==> src/rtl/stream_in_port_geom_pkg.sv <==
// Shared types and constants for the stream_in_port_geom ingress port.
//   state_t   : ingress FSM states (WAIT_SOF, ACTIVE, DISCARD)
//   cnt_op_t  : operation requested from the geometry counter on a beat
//   CNT_W     : width of the line/beat counters and geometry inputs
//   MODE_* / FS_* : legal values of the MODE and FRAME_SYNC parameters
package stream_in_pkg;

    localparam int CNT_W = 16;

    localparam string MODE_LINE = "LINE";
    localparam string MODE_ONCE = "ONCE";
    localparam string FS_ON     = "ON";
    localparam string FS_OFF    = "OFF";

    typedef enum logic [1:0] {
        WAIT_SOF = 2'd0,
        ACTIVE   = 2'd1,
        DISCARD  = 2'd2
    } state_t;

    typedef enum logic [1:0] {
        CNT_HOLD = 2'd0,
        CNT_INC  = 2'd1,
        CNT_LINE = 2'd2,
        CNT_CLR  = 2'd3
    } cnt_op_t;

endpackage

==> src/rtl/stream_in_port_geom_if.sv <==
// AXI4-Stream video bus between a video source and stream_in_port_geom.
//   axi_tdata  : pixel data (DSIZE bits)
//   axi_tvalid : source has a beat
//   axi_tready : port can accept a beat
//   axi_tuser  : start of frame
//   axi_tlast  : end of line
// master = video source, slave = ingress port.
interface stream_in_port_geom_if #(
    parameter int DSIZE = 24
);
    logic [DSIZE-1:0] axi_tdata;
    logic             axi_tvalid;
    logic             axi_tready;
    logic             axi_tuser;
    logic             axi_tlast;

    modport master (
        output axi_tdata, axi_tvalid, axi_tuser, axi_tlast,
        input  axi_tready
    );

    modport slave (
        input  axi_tdata, axi_tvalid, axi_tuser, axi_tlast,
        output axi_tready
    );
endinterface

==> src/rtl/stream_in_port_geom_geom_counter.sv <==
// Beat/line counters for stream_in_port_geom plus the latched frame geometry.
//   aclk, aresetn, aclken : clock, sync active-low reset, clock enable
//   load_i                : SOF beat with valid geometry; latch hactive_i/vactive_i
//   hactive_i, vactive_i  : live geometry inputs
//   tlast_i               : tlast of the current beat
//   op_i                  : counter update for this beat
//   line_done_o           : current beat ends the line (tlast or hactive reached)
//   frame_done_o          : current line is the last line of the frame
//   short_line_o          : tlast before hactive beats
//   long_line_o           : hactive reached without tlast
module geom_counter
    import stream_in_pkg::*;
(
    input  logic             aclk,
    input  logic             aresetn,
    input  logic             aclken,
    input  logic             load_i,
    input  logic [CNT_W-1:0] hactive_i,
    input  logic [CNT_W-1:0] vactive_i,
    input  logic             tlast_i,
    input  cnt_op_t          op_i,
    output logic             line_done_o,
    output logic             frame_done_o,
    output logic             short_line_o,
    output logic             long_line_o
);

    logic [CNT_W-1:0] hact_q, hact_d, vact_q, vact_d;
    logic [CNT_W-1:0] hcnt_q, hcnt_d, vcnt_q, vcnt_d;
    logic [CNT_W-1:0] h_eff, v_eff, hc_eff, vc_eff, h_last, v_last;

    // An SOF beat is evaluated as the first beat of a fresh frame using the
    // incoming geometry, so its flags are correct in the same cycle.
    always_comb begin
        h_eff  = load_i ? hactive_i : hact_q;
        v_eff  = load_i ? vactive_i : vact_q;
        hc_eff = load_i ? '0 : hcnt_q;
        vc_eff = load_i ? '0 : vcnt_q;
        h_last = h_eff - CNT_W'(1);
        v_last = v_eff - CNT_W'(1);

        line_done_o  = tlast_i | (hc_eff == h_last);
        frame_done_o = (vc_eff == v_last);
        short_line_o = tlast_i & (hc_eff < h_last);
        long_line_o  = ~tlast_i & (hc_eff == h_last);

        hact_d = h_eff;
        vact_d = v_eff;
        hcnt_d = hcnt_q;
        vcnt_d = vcnt_q;
        case (op_i)
            CNT_INC: begin
                hcnt_d = hc_eff + CNT_W'(1);
                vcnt_d = vc_eff;
            end
            CNT_LINE: begin
                hcnt_d = '0;
                vcnt_d = vc_eff + CNT_W'(1);
            end
            CNT_CLR: begin
                hcnt_d = '0;
                vcnt_d = '0;
            end
            default: ;
        endcase
    end

    always_ff @(posedge aclk) begin
        if (!aresetn) begin
            hact_q <= '0;
            vact_q <= '0;
            hcnt_q <= '0;
            vcnt_q <= '0;
        end else if (aclken) begin
            hact_q <= hact_d;
            vact_q <= vact_d;
            hcnt_q <= hcnt_d;
            vcnt_q <= vcnt_d;
        end
    end

endmodule

==> src/rtl/stream_in_port_geom.sv <==
// AXI4-Stream video ingress port with SOF lock-on and line geometry checks.
//   aclk, aresetn, aclken   : clock, sync active-low reset, clock enable
//   vactive, hactive        : frame geometry, sampled at SOF
//   fsync                   : external frame sync (FRAME_SYNC="ON")
//   fifo_almost_full        : downstream backpressure
//   s_axis                  : AXI4-Stream slave (tdata/tvalid/tready/tuser/tlast)
//   falign/lalign/ealign    : frame start / line end / frame end pulses
//   odata_vld, odata        : registered accepted data
//   err_short/err_long/err_early_sof : geometry error pulses
module stream_in_port_geom
    import stream_in_pkg::*;
#(
    parameter int    DSIZE      = 24,
    parameter string MODE       = "LINE",
    parameter string FRAME_SYNC = "OFF"
) (
    input  logic                 aclk,
    input  logic                 aresetn,
    input  logic                 aclken,
    input  logic [CNT_W-1:0]     vactive,
    input  logic [CNT_W-1:0]     hactive,
    input  logic                 fsync,
    input  logic                 fifo_almost_full,
    stream_in_port_geom_if.slave s_axis,
    output logic                 falign,
    output logic                 lalign,
    output logic                 ealign,
    output logic                 odata_vld,
    output logic [DSIZE-1:0]     odata,
    output logic                 err_short,
    output logic                 err_long,
    output logic                 err_early_sof
);

    localparam bit LINE_MODE = (MODE == MODE_LINE);
    localparam bit FS_EXT    = (FRAME_SYNC == FS_ON);

    state_t           state_q, state_d;
    logic             tready_q, arm_q, arm_d, disc_end_q, disc_end_d;
    logic             vld_q, falign_q, lalign_q, ealign_q;
    logic             short_q, long_q, early_q;
    logic             lalign_d, ealign_d, short_d, long_d;
    logic [DSIZE-1:0] odata_q;
    logic             beat, sof, geom_ok, sof_beat, load, take;
    logic             line_done, frame_done, short_line, long_line;
    cnt_op_t          cnt_op;

    assign beat     = s_axis.axi_tvalid & tready_q & aclken;
    assign sof      = FS_EXT ? arm_q : s_axis.axi_tuser;
    assign geom_ok  = (hactive != '0) & (vactive != '0);
    assign sof_beat = beat & sof;
    assign load     = sof_beat & geom_ok;
    // Beats forwarded downstream: a valid SOF, or any in-frame beat.
    assign take     = load | (beat & ~sof & (state_q == ACTIVE));
    // Arm is set by fsync and consumed by the SOF beat; fsync while armed is a no-op.
    assign arm_d    = FS_EXT & ~sof_beat & (arm_q | fsync);

    geom_counter u_geom (
        .aclk        (aclk),
        .aresetn     (aresetn),
        .aclken      (aclken),
        .load_i      (load),
        .hactive_i   (hactive),
        .vactive_i   (vactive),
        .tlast_i     (s_axis.axi_tlast),
        .op_i        (cnt_op),
        .line_done_o (line_done),
        .frame_done_o(frame_done),
        .short_line_o(short_line),
        .long_line_o (long_line)
    );

    always_comb begin
        state_d    = state_q;
        disc_end_d = disc_end_q;
        cnt_op     = CNT_HOLD;
        lalign_d   = 1'b0;
        ealign_d   = 1'b0;
        short_d    = 1'b0;
        long_d     = 1'b0;
        if (take) begin
            if (line_done) begin
                lalign_d = LINE_MODE;
                ealign_d = frame_done;
                short_d  = short_line;
                long_d   = long_line;
                cnt_op   = frame_done ? CNT_CLR : CNT_LINE;
                if (long_line) begin
                    // Rest of an over-long line is dropped up to its tlast;
                    // remember whether the frame is over once that arrives.
                    state_d    = DISCARD;
                    disc_end_d = frame_done;
                end else begin
                    state_d = frame_done ? WAIT_SOF : ACTIVE;
                end
            end else begin
                cnt_op  = CNT_INC;
                state_d = ACTIVE;
            end
        end else if (sof_beat) begin
            // SOF with zero geometry: drop it and wait for a usable frame.
            cnt_op  = CNT_CLR;
            state_d = WAIT_SOF;
        end else if (beat && state_q == DISCARD && s_axis.axi_tlast) begin
            state_d = disc_end_q ? WAIT_SOF : ACTIVE;
        end
    end

    // Output register stage: everything lags the accepted beat by one cycle.
    always_ff @(posedge aclk) begin
        if (!aresetn) begin
            state_q    <= WAIT_SOF;
            tready_q   <= 1'b0;
            arm_q      <= 1'b0;
            disc_end_q <= 1'b0;
            vld_q      <= 1'b0;
            falign_q   <= 1'b0;
            lalign_q   <= 1'b0;
            ealign_q   <= 1'b0;
            short_q    <= 1'b0;
            long_q     <= 1'b0;
            early_q    <= 1'b0;
            odata_q    <= '0;
        end else if (aclken) begin
            state_q    <= state_d;
            tready_q   <= ~fifo_almost_full;
            arm_q      <= arm_d;
            disc_end_q <= disc_end_d;
            vld_q      <= take;
            falign_q   <= load;
            lalign_q   <= lalign_d;
            ealign_q   <= ealign_d;
            short_q    <= short_d;
            long_q     <= long_d;
            early_q    <= sof_beat & (state_q != WAIT_SOF);
            if (take) odata_q <= s_axis.axi_tdata;
        end else begin
            vld_q    <= 1'b0;
            falign_q <= 1'b0;
            lalign_q <= 1'b0;
            ealign_q <= 1'b0;
            short_q  <= 1'b0;
            long_q   <= 1'b0;
            early_q  <= 1'b0;
        end
    end

    assign s_axis.axi_tready = tready_q;
    assign odata_vld         = vld_q;
    assign odata             = odata_q;
    assign falign            = falign_q;
    assign lalign            = lalign_q;
    assign ealign            = ealign_q;
    assign err_short         = short_q;
    assign err_long          = long_q;
    assign err_early_sof     = early_q;

endmodule

==> src/flat_wrapper.sv <==
// flat-port wrapper written by rule: the top's interface ports become plain ports
module stream_in_port_geom_flat import stream_in_pkg::*;
#(
    parameter int    DSIZE      = 24,
    parameter string MODE       = "    ",
    parameter string FRAME_SYNC = "   "
)
  (aclk, aresetn, aclken, vactive, hactive, fsync, fifo_almost_full, falign, lalign, ealign, odata_vld, odata, err_short, err_long, err_early_sof, s_axis_axi_tdata, s_axis_axi_tvalid, s_axis_axi_tuser, s_axis_axi_tlast, s_axis_axi_tready);
  stream_in_port_geom_if #(.DSIZE(DSIZE)) s_axis_i ();
  input  logic aclk;
  input  logic aresetn;
  input  logic aclken;
  input  logic [CNT_W-1:0] vactive;
  input  logic [CNT_W-1:0] hactive;
  input  logic fsync;
  input  logic fifo_almost_full;
  output logic falign;
  output logic lalign;
  output logic ealign;
  output logic odata_vld;
  output logic [DSIZE-1:0] odata;
  output logic err_short;
  output logic err_long;
  output logic err_early_sof;
  input wire logic [$bits(s_axis_i.axi_tdata)-1:0] s_axis_axi_tdata;
  input wire logic [$bits(s_axis_i.axi_tvalid)-1:0] s_axis_axi_tvalid;
  input wire logic [$bits(s_axis_i.axi_tuser)-1:0] s_axis_axi_tuser;
  input wire logic [$bits(s_axis_i.axi_tlast)-1:0] s_axis_axi_tlast;
  output wire logic [$bits(s_axis_i.axi_tready)-1:0] s_axis_axi_tready;
  assign s_axis_i.axi_tdata = s_axis_axi_tdata;
  assign s_axis_i.axi_tvalid = s_axis_axi_tvalid;
  assign s_axis_i.axi_tuser = s_axis_axi_tuser;
  assign s_axis_i.axi_tlast = s_axis_axi_tlast;
  assign s_axis_axi_tready = s_axis_i.axi_tready;
  stream_in_port_geom #(.DSIZE(DSIZE), .MODE(MODE), .FRAME_SYNC(FRAME_SYNC)) u_core (.aclk(aclk), .aresetn(aresetn), .aclken(aclken), .vactive(vactive), .hactive(hactive), .fsync(fsync), .fifo_almost_full(fifo_almost_full), .s_axis(s_axis_i), .falign(falign), .lalign(lalign), .ealign(ealign), .odata_vld(odata_vld), .odata(odata), .err_short(err_short), .err_long(err_long), .err_early_sof(err_early_sof));
endmodule
==> config.mk <==
export PLATFORM = ihp-sg13g2
export DESIGN_NAME = stream_in_port_geom_flat
export DESIGN_NICKNAME = d
export VERILOG_FILES = /design/src/rtl/stream_in_port_geom_pkg.sv /design/src/rtl/stream_in_port_geom_if.sv /design/src/rtl/stream_in_port_geom_geom_counter.sv /design/src/rtl/stream_in_port_geom.sv /design/src/flat_wrapper.sv
export SDC_FILE = /design/constraint.sdc
export NUM_CORES = 1
export LEC_CHECK = 0
export BUFFER_PORTS_ARGS = -buffer_cell sg13g2_buf_2
export CAP_MARGIN = 20
export CORE_ASPECT_RATIO = 0.8
export CORE_MARGIN = 20
export CORE_UTILIZATION = 45
export CTS_CLUSTER_DIAMETER = 60
export CTS_CLUSTER_SIZE = 6
export DETAILED_ROUTE_END_ITERATION = 12
export PLACE_DENSITY = 0.68
export SLEW_MARGIN = 25
export SYNTH_ARGS = -nofsm -noshare
export SYNTH_HDL_FRONTEND = slang
export SYNTH_SLANG_ARGS = --single-unit
==> constraint.sdc <==
create_clock -name aclk -period 2.11 [get_ports aclk]
set_input_delay 0.3165 -clock aclk [delete_from_list [all_inputs] [get_ports aclk]]
set_output_delay 0.3165 -clock aclk [all_outputs]
set_load 0.05 [all_outputs]
==> After elaboration in Yosys (flattened, before gate mapping) <==
Cells that the tools add are included.
{ "totals": {"regBits": 98, "inputBits": 64} }
{ "op_classes": {"mux": 17, "n_reduce_logical": 16, "bitwise_logic": 15, "add_sub_neg": 4, "magnitude_cmp": 1, "eq_ne": 7} }
{ "op_table": {"columns": ["op", "count"], "rows": [
  ["$mux 16", 4],
  ["$pmux 16 s3", 1],
  ["$add 16x1->16 const B", 2],
  ["$eq 16x16->1", 2],
  ["$pmux 16 s2", 1],
  ["$reduce_bool 16->1", 2],
  ["$sub 16x1->16 const B", 2],
  ["$lt 16x16->1", 1],
  ["$mux 2", 8],
  ["$and 1x1->1", 10],
  ["$reduce_and 2->1", 5],
  ["$reduce_and 4->1", 2],
  ["$eq 2x2->1 const B", 3],
  ["$reduce_bool 3->1", 2],
  ["$eq 2x1->1 const B", 2],
  ["$reduce_bool 2->1", 2],
  ["$mux 1", 3],
  ["$not 1->1", 3],
  ["$logic_and 1x1->1", 2],
  ["$or 1x1->1", 2],
  ["$reduce_or 2->1", 1]
]} }

==> Depth between registers and ports, before layout <==
Gate-level depths: netlist (run 1).
{ "logic_depth": {"word_depth": 14, "depth_mapped": 16} }

==> Hierarchy <==
From an unflattened synthesis (run 1), not the netlist that was laid out.
{ "unflattened": {"cells_unflattened": 912, "area_unflattened_um2": 12999.5} }
{ "modules_own_cells": {"columns": ["mod", "cells_each", "n_inst", "area_per_inst_um2", "seq_area_each_um2"], "rows": [
  ["geom_counter", 739, 1, 9773.5, 3135.3],
  ["stream_in_port_geom", 173, 1, 3226.0, 1665.6]
]} }

==> Worst setup path before layout (run 1) <==
OpenSTA, ideal clock, no wires.
{ "synth_timing": {"path_type": "input-to-reg", "startpoint": "input port vactive[5]", "endpoint": "register u_core.u_geom.vcnt_q[9]", "setup_ns": 0.122, "cell_stages": 15, "t_arrival_ns": 2.033, "t_required_ns": 1.988, "setup_slack_ns": -0.045, "cell_sequence": "or4_1 -> nor4_2 -> a21o_1 -> buf_1 -> nor3_1 -> or4_1 -> buf_2 -> or3_1 -> buf_2 -> o21ai_1 -> buf_4 -> a21oi_2 -> buf_4 -> o21ai_1 -> nand2_1"} }
{ "synth_via": {"elab_chain_len": 12} }
{ "synth_rtl": {"columns": ["element", "line", "text"], "rows": [
  ["start, declared", "flat_wrapper.sv:13", "input logic [CNT_W-1:0] vactive;"],
  ["$reduce_bool 16->1", "stream_in_port_geom.sv:50", "assign geom_ok = (hactive != '0) & (vactive != '0);"],
  ["$and 1x1->1", "stream_in_port_geom.sv:50", null],
  ["$and 1x1->1", "stream_in_port_geom.sv:52", "assign load = sof_beat & geom_ok;"],
  ["$mux 16 (on tied branches)", "stream_in_port_geom_geom_counter.sv:36, stream_in_port_geom_geom_counter.sv:35", null],
  ["$sub 16x1->16 (on tied branches)", "stream_in_port_geom_geom_counter.sv:40, stream_in_port_geom_geom_counter.sv:39", null],
  ["$eq 16x16->1 (on tied branches)", "stream_in_port_geom_geom_counter.sv:43, stream_in_port_geom_geom_counter.sv:42", null],
  ["$mux 1 / $or 1x1->1 (equally long branches)", "stream_in_port_geom.sv:87, stream_in_port_geom_geom_counter.sv:42", null],
  ["$mux 2", "stream_in_port_geom.sv:82", "if (line_done) begin"],
  ["$mux 2", "stream_in_port_geom.sv:81", "if (take) begin"],
  ["$eq 2x2->1 / $eq 2x1->1 (equally long branches)", "stream_in_port_geom_geom_counter.sv:51", "case (op_i)"],
  ["$reduce_bool 3->1 (no source line)", null, null],
  ["$reduce_and 2->1 (no source line)", null, null],
  ["end signal, assigned", "stream_in_port_geom_geom_counter.sv:78", "vcnt_q <= vcnt_d;"],
  ["end, declared", "stream_in_port_geom_geom_counter.sv:29", "logic [CNT_W-1:0] hcnt_q, hcnt_d, vcnt_q, vcnt_d;"]
]} }
Parallel ways exist; a longest one is shown, timed or not.
A chain may end at the register's enable or synchronous reset.

==> Final worst setup path (run 1) <==
{ "layout_timing": {"startpoint": "input port vactive[3]", "endpoint": "register u_core.u_geom.hcnt_q[12]"} }
{ "layout_via": {"elab_chain_len": 13} }
{ "layout_rtl": {"columns": ["element", "line", "text"], "rows": [
  ["$reduce_bool 16->1", "stream_in_port_geom.sv:50", null],
  ["$and 1x1->1", "stream_in_port_geom.sv:50", null],
  ["$and 1x1->1", "stream_in_port_geom.sv:52", null],
  ["$mux 16 (on tied branches)", "stream_in_port_geom_geom_counter.sv:36, stream_in_port_geom_geom_counter.sv:35", null],
  ["$sub 16x1->16 (on tied branches)", "stream_in_port_geom_geom_counter.sv:40, stream_in_port_geom_geom_counter.sv:39", null],
  ["$eq 16x16->1 (on tied branches)", "stream_in_port_geom_geom_counter.sv:43, stream_in_port_geom_geom_counter.sv:42", null],
  ["$mux 1 / $or 1x1->1 (equally long branches)", "stream_in_port_geom.sv:87, stream_in_port_geom_geom_counter.sv:42", null],
  ["$mux 2", "stream_in_port_geom.sv:82", null],
  ["$mux 2", "stream_in_port_geom.sv:81", null],
  ["$eq 2x2->1", "stream_in_port_geom_geom_counter.sv:51", null],
  ["$reduce_or 2->1 (no source line)", null, null],
  ["$reduce_bool 2->1 (no source line)", null, null],
  ["$reduce_and 2->1 (no source line)", null, null],
  ["end signal, assigned", "stream_in_port_geom_geom_counter.sv:77", "hcnt_q <= hcnt_d;"],
  ["end, declared", "stream_in_port_geom_geom_counter.sv:29", null]
]} }
Parallel ways exist; a longest one is shown, timed or not.

==> metrics.csv, run 1 <==
stage;metric;value;unit
global_route;first_global_vias;6827;
power_and_ir_drop;ir_worst_vdd;11200;uV
route;antenna_left;0;
floorplanning;die_h;187;um
finish;syn2layout_area_growth;28.2;%
run_status;outcome;complete, but fails checks;
synth;ys_ff_latch;98;
power_and_ir_drop;power.density;296;mW/mm^2
clocking;cts_tree;done;
global_route;track_usage;8.90;%
route;routed_wl;28400;um
floorplanning;ios;96;
finish;fin_nets;1265;
floorplanning;tapCellCount;0;
floorplanning;die-area;0.0419;mm^2
run_status;failed_checks;fanout limit;
floorplanning;num_rows;38;
timing;drv_fanout;1;
floorplanning;start_util;46.2;%
synth;ys_seq_area_share;39.4;%
route;vias;6845;
route;drt-vias-per-instance;5.64;
finish;nFillCells;1463;
clocking;clock_sinks;98;
route;first_iter_violations;342;
global_route;antenna_found_initial;0;
synth;syn_area;0.0122;mm^2
timing;setup_violations;0;
setup_path;crit_path_end_kind;register;
clocking;h-tree-depth;4;
timing;post-route-period-util;98.9;%
timing;max_freq;479;MHz
global_route;grt_max_degree;17;
timing;drv_slew;0;
route;drc_errors;0;
finish;n_antenna_cell;0;
route;wire_per_inst;23.4;um
global_route;grt_pass1_wl;43700;um
placement;place.gp.congestion;0.533;
synth;synth.distinct_cells;42;
placement;pre_cts_ws;-0.361;ns
finish;drive_above_1_share;16.2;%
placement;io_buffers;93;
synth;ys.warnings.count;1;
floorplanning;die_w;224;um
timing;fin_skew;0.00945;ns
finish;final_area;0.0156;mm^2
timing;worst_pin_slew;0.254;ns
hold_path;hold_class;in -> reg;
setup_path;required;2.30;ns
global_route;grt_overflow_total;0;
clocking;path_clk_slew;0.03;ns
clocking;cts_root_buffer;buf_8;
timing;max_slew_margin;89.9;%
route;dr.pass1.iters;4;
timing;setup_slack;0.0235;ns
clocking;cts_inserted_buffers;17;
setup_path;worstSetupPathType;in -> reg;
clocking;clockBufferDepth;2;
setup_path;worstPathArrival;2.27;ns
floorplanning;core;0.0264;mm^2
setup_path;crit_fanout;5;
synth;synth_area_per_cell;14.1;um^2
clocking;insertion_delay;0.31;ns
timing;grt_setup_unrepaired;yes;
timing;fin_crit;2.09;ns
timing;fin_tns_setup;0;ns
power_and_ir_drop;p_leak;753;nW
synth;synth-main-ff-cell;dfrbpq_1;
placement;dp_hpwl;22600;um
power_and_ir_drop;p_total;4.62;mW
setup_path;cp-start-kind;input pin;
clocking;hold_buffers;0;
timing;hold_violations;0;
placement;placed_area;0.0145;mm^2
run;drv_cap;0;
synth;syn_inst;863;
[flip-flops by register name, indices dropped and copies added (netlist names)]
register / flops
u_core.disc_end_q: 1
u_core.ealign: 1
u_core.err_early_sof: 1
u_core.err_long: 1
u_core.err_short: 1
u_core.falign: 1
u_core.odata: 24
u_core.odata_vld: 1
u_core.s_axis.axi_tready: 1
u_core.state_q: 2
u_core.u_geom.hact_q: 16
u_core.u_geom.hcnt_q: 16
u_core.u_geom.vact_q: 16
u_core.u_geom.vcnt_q: 16
[path summary, 6_finish.rpt]
check,to,from,cells after the start,slack [ns]
worst min register to register,u_core.odata[13],u_core.odata[13],2,0.29
worst max register to register,u_core.u_geom.hcnt_q[12],u_core.u_geom.hact_q[2],13,0.06
worst min-delay path,u_core.odata[11],s_axis_axi_tdata[11],3,0.18
worst max-delay path,u_core.u_geom.hcnt_q[12],vactive[3],15,0.02
[repair_timing]
item / CTS / global route
resized for setup: 4 / 37
setup buffers: 3 / 15
pin swaps: 2 / 31
setup endpoints to repair: 27 / 37
[cells in the final DEF, fill, tap and decap left out, types with 23 or more instances in the layout]
master and count:
a22oi_1 23, nand2_1 149, nor2_1 49, o21ai_1 56, buf_1 173, tiehi 98
dfrbpq_1 93, a21oi_1 96, nand3_1 23, buf_2 114, inv_1 50
[cell type report]
type | instances | area [um^2] | share of cell area, %
multi-input combinational | 645 | 6460 | 41.4
sequential | 98 | 4810 | 30.8
timing repair buffer | 303 | 2600 | 16.7
clock buffer | 17 | 749 | 4.79
tie | 99 | 719 | 4.60
inverter | 37 | 207 | 1.32
clock inverter | 14 | 76.2 | 0.488
[synthesized netlist by cell type, types with 2 or more instances]
library cell	instances	share of area (%)
nand2_1	153	9.1
a21oi_1	99	7.4
dfrbpq_1	98	39
o21ai_1	56	4.2
nor2_1	54	3.2
buf_1	50	3.0
inv_1	36	1.6
nor3_1	26	1.9
a22oi_1	23	2.0
nand3_1	23	1.7
xnor2_1	21	2.5
nor4_1	19	1.7
buf_4	16	1.9
a221oi_1	15	1.8
and2_1	14	1.0
xor2_1	14	1.7
mux2_1	13	1.9
nor2b_1	13	0.97
nand4_1	12	1.1
nand2b_1	11	0.82
or2_1	11	0.82
or4_1	11	1.3
a21o_1	9	0.94
and3_1	9	0.94
nand3b_1	9	0.94
buf_8	8	1.5
or3_1	8	0.83
buf_2	7	0.52
nor4_2	6	1.1
a21oi_2	4	0.48
and4_1	2	0.24
mux2_2	2	0.33
nor3_2	2	0.27
[where the power goes]
group,internal [mW],switching (mW),total (mW)
clock network,1.16,0.597,1.75
registers,2.54,0.00817,2.54
logic,0.137,0.189,0.326
[worst max-delay path: stages]
cell     delay, ns
buf_2         0.06
or4_1         0.28
nor4_2        0.21
buf_1         0.12
a21o_1        0.13
buf_2         0.12
nor3_2        0.04
or4_1         0.19
or3_1         0.18
o21ai_1       0.14
buf_2         0.13
buf_1         0.11
o21ai_1       0.09
a22oi_1       0.11
nor2_1        0.04
[metrics by stage]
stage	hold WS (ns)	instances	util, %
finish	0.183	1213	59.2
global placement	0.282	1164	54.7
floorplan	0.285	960	-
detailed placement	0.286	1164	54.7
CTS	0.155	1198	58.0
global route	0.158	1213	59.2
[kinds of logic (layout without fill, tap and decap cells)]
| logic type | after synthesis | after routing | share of synthesized area (%) |
|---|---|---|---|
| xor+xnor | 35 | 35 | 4.17 |
| buf+inv | 118 | 371 | 8.65 |
| mux | 15 | 15 | 2.26 |
| simple gates | 388 | 388 | 28.5 |
| compound gates | 207 | 207 | 16.9 |
| other cells | 2 | 99 | 0.119 |
| flops | 98 | 98 | 39.4 |
[routing by layer]
| layer | GRT usage (%) | routed length (um) | vias to the layer above |
|---|---|---|---|
| Metal5 | 0 | 0 | - |
| Metal4 | 0 | 724 | 0 |
| Metal3 | 15.8 | 13800 | 149 |
| Metal2 | 20.2 | 13900 | 3057 |
| Metal1 | - | - | 3639 |
(Power assumes the default switching activity.)
==> run 2: changes to the inputs <==
--- a/config.mk
+++ b/config.mk
@@ -14,6 +14,7 @@
 export CTS_CLUSTER_SIZE = 6
 export DETAILED_ROUTE_END_ITERATION = 12
 export PLACE_DENSITY = 0.68
+export RECOVER_POWER = 50
 export SLEW_MARGIN = 25
 export SYNTH_ARGS = -nofsm -noshare
 export SYNTH_HDL_FRONTEND = slang
==> metrics.csv, run 2 (same netlist as run 1, synthesis figures left out) <==
stage;metric;value;unit;change
floorplanning;core;0.0264;mm^2;unchanged
setup_path;worstSetupPathType;in -> reg;;unchanged
timing;fin_crit;2.08;ns;was 2.09 ns
global_route;grt_overflow_total;0;;unchanged
hold_path;min_path_cells;3;;unchanged
setup_path;r2r-end;u_core.u_geom.hcnt_q[12];;unchanged
run;drv_cap;0;;unchanged
clocking;insertion_delay;0.31;ns;about the same
finish;n_antenna_cell;0;;unchanged
route;drc_errors;0;;unchanged
timing;post-route-period-util;98.7;%;was 98.9%
route;drt-vias-per-instance;5.64;;about the same
timing;worst_pin_slew;0.255;ns;was 0.254 ns
placement;place.gp.congestion;0.533;;unchanged
setup_path;r2r_start;u_core.u_geom.hact_q[4];;was u_core.u_geom.hact_q[2]
power_and_ir_drop;ir_worst_vdd;11200;uV;about the same
finish;final_cells;1213;;unchanged
clocking;cts_tree;done;;unchanged
route;vias;6841;;was 6845
hold_path;hold_class;in -> reg;;unchanged
placement;dp_hpwl;22600;um;unchanged
global_route;grt_max_degree;17;;unchanged
floorplanning;num_rows;38;;unchanged
clocking;path_clk_slew;0.03;ns;about the same
global_route;first_global_vias;6827;;unchanged
clocking;hold_buffers;0;;unchanged
timing;fin_skew;0.00970;ns;was 0.00945 ns
run_status;outcome;complete, but fails checks;;unchanged
hold_path;min_from;s_axis_axi_tdata[11];;unchanged
run_status;failed_checks;fanout limit;;unchanged
setup_path;crit_path_end_kind;register;;unchanged
route;routed_wl;28500;um;was 28400 um
timing;hold_violations;0;;unchanged
setup_path;worstPathArrival;2.27;ns;about the same
floorplanning;die_h;187;um;unchanged
route;antenna_left;0;;unchanged
clocking;clockBufferDepth;2;;unchanged
timing;setup_violations;0;;unchanged
hold_path;hold_end;u_core.odata[11];;unchanged
global_route;track_usage;8.90;%;unchanged
timing;drv_fanout;1;;unchanged
route;wire_per_inst;23.5;um;was 23.4 um
setup_path;cp-start-kind;input pin;;unchanged
power_and_ir_drop;p_leak;752;nW;was 753 nW
global_route;grt_pass1_wl;43700;um;unchanged
setup_path;reg2reg_slack;0.05;ns;was 0.06 ns
finish;largest_reg_flops;24;;unchanged
finish;drive_above_1_share;13.4;%;was 16.2%
setup_path;critPathLaunch;vactive[3];;unchanged
finish;layout_commonest_cell;buf_1;;unchanged
clocking;clock_sinks;98;;unchanged
clocking;h-tree-depth;4;;unchanged
placement;dp_cells;1164;;unchanged
setup_path;crit_fanout;5;;unchanged
setup_path;r2r_cells;14;;was 13
floorplanning;ios;96;;unchanged
finish;fin_nets;1265;;unchanged
floorplanning;die-area;0.0419;mm^2;unchanged
route;dr.pass1.iters;4;;unchanged
finish;final_cell_mix;buf_1 (208), nand2_1 (149), tiehi (98);;was buf_1 (173), nand2_1 (149), buf_2 (114)
timing;grt_setup_unrepaired;yes;;unchanged
floorplanning;tapCellCount;0;;unchanged
finish;syn2layout_area_growth;27.7;%;was 28.2%
placement;io_buffers;93;;unchanged
timing;drv_slew;0;;unchanged
setup_path;required;2.30;ns;about the same
floorplanning;start_util;46.2;%;unchanged
power_and_ir_drop;power.density;297;mW/mm^2;was 296 mW/mm^2
global_route;antenna_found_initial;0;;unchanged
timing;max_slew_margin;89.8;%;was 89.9%
finish;nFillCells;1481;;was 1463
timing;max_freq;480;MHz;was 479 MHz
clocking;cts_inserted_buffers;17;;unchanged
floorplanning;die_w;224;um;unchanged
power_and_ir_drop;p_total;4.62;mW;about the same
route;first_iter_violations;345;;was 342
clocking;cts_root_buffer;buf_8;;unchanged
-- run 2: cell types whose count changed in the layout (fill, tap and decap cells not counted) --
cell,delta
buf_4,-1
buf_2,-34
buf_1,+35
-- run 2: power by group --
| group | total (mW) | internal, mW | switching [mW] |
|---|---|---|---|
| logic | 0.323 | 0.134 | 0.189 |
| clock network | 1.75 | 1.16 | 0.595 |
| registers | 2.54 | 2.54 | 0.00812 |
| total | 4.62 | 3.83 | 0.792 |
-- run 2: layer usage --
metal / wire length, um / global-route usage (%) / part of all wire [%]
Metal4: 708 / 0 / 2.5
Metal2: 13900 / 20.2 / 49
Metal3: 13800 / 15.8 / 49
Metal5: 0 / 0 / 0
-- run 2: final cells by class --
class / count / area, um^2 / area share, %
Timing Repair Buffer: 303 / 2530 / 16.3
Tie cell: 99 / 719 / 4.62
Sequential cell: 98 / 4810 / 30.9
Clock buffer: 17 / 749 / 4.82
Multi-Input combinational cell: 645 / 6460 / 41.5
Clock inverter: 14 / 76.2 / 0.490
Inverter: 37 / 207 / 1.33
-- run 2: worst max-delay path by stage --
stage,endpoint,slack [ns],depth (start not counted)
floorplan,u_core.u_geom.vcnt_q[9],0.004,15
global placement,u_core.u_geom.vcnt_q[13],-0.21,13
detailed placement,u_core.u_geom.vcnt_q[8],-0.36,11
CTS,u_core.u_geom.vcnt_q[8],-0.003,10
global route,u_core.u_geom.vcnt_q[5],-0.11,15
finish,u_core.u_geom.hcnt_q[12],0.03,15
-- run 2: stage by stage --
| stage | utilization (%) | cell area, um^2 | setup TNS (ns) | hold WS (ns) | setup slack, ns |
|---|---|---|---|---|---|
| CTS | 58.0 | 15300 | -0.00306 | 0.155 | -0.00306 |
| global placement | 54.7 | 14500 | -7.68 | 0.282 | -0.213 |
| detailed placement | 54.7 | 14500 | -14.49 | 0.286 | -0.361 |
| finish | 58.9 | 15600 | 0 | 0.184 | 0.0280 |
| global route | 58.9 | 15600 | -2.24 | 0.158 | -0.107 |
| floorplan | - | 12900 | 0 | 0.285 | 0.00364 |
-- run 2: repair_timing --
| action | CTS | global route |
|---|---|---|
| resized for setup | 4 | 37 |
| setup endpoints to repair | 27 | 37 |
| endpoints found under the hold margin | 0 | 0 |
| setup buffers | 3 | 15 |
| pin swaps | 2 | 31 |
-- run 2: worst max-delay path, cell delays in order --
cell and delay [ns]:
buf_1 0.06, or4_1 0.28, nor4_2 0.21, buf_1 0.12, a21o_1 0.13, buf_2 0.12
nor3_2 0.04, or4_1 0.19, or3_1 0.18, o21ai_1 0.14, buf_2 0.13, buf_1 0.11
o21ai_1 0.09, a22oi_1 0.11, nor2_1 0.04
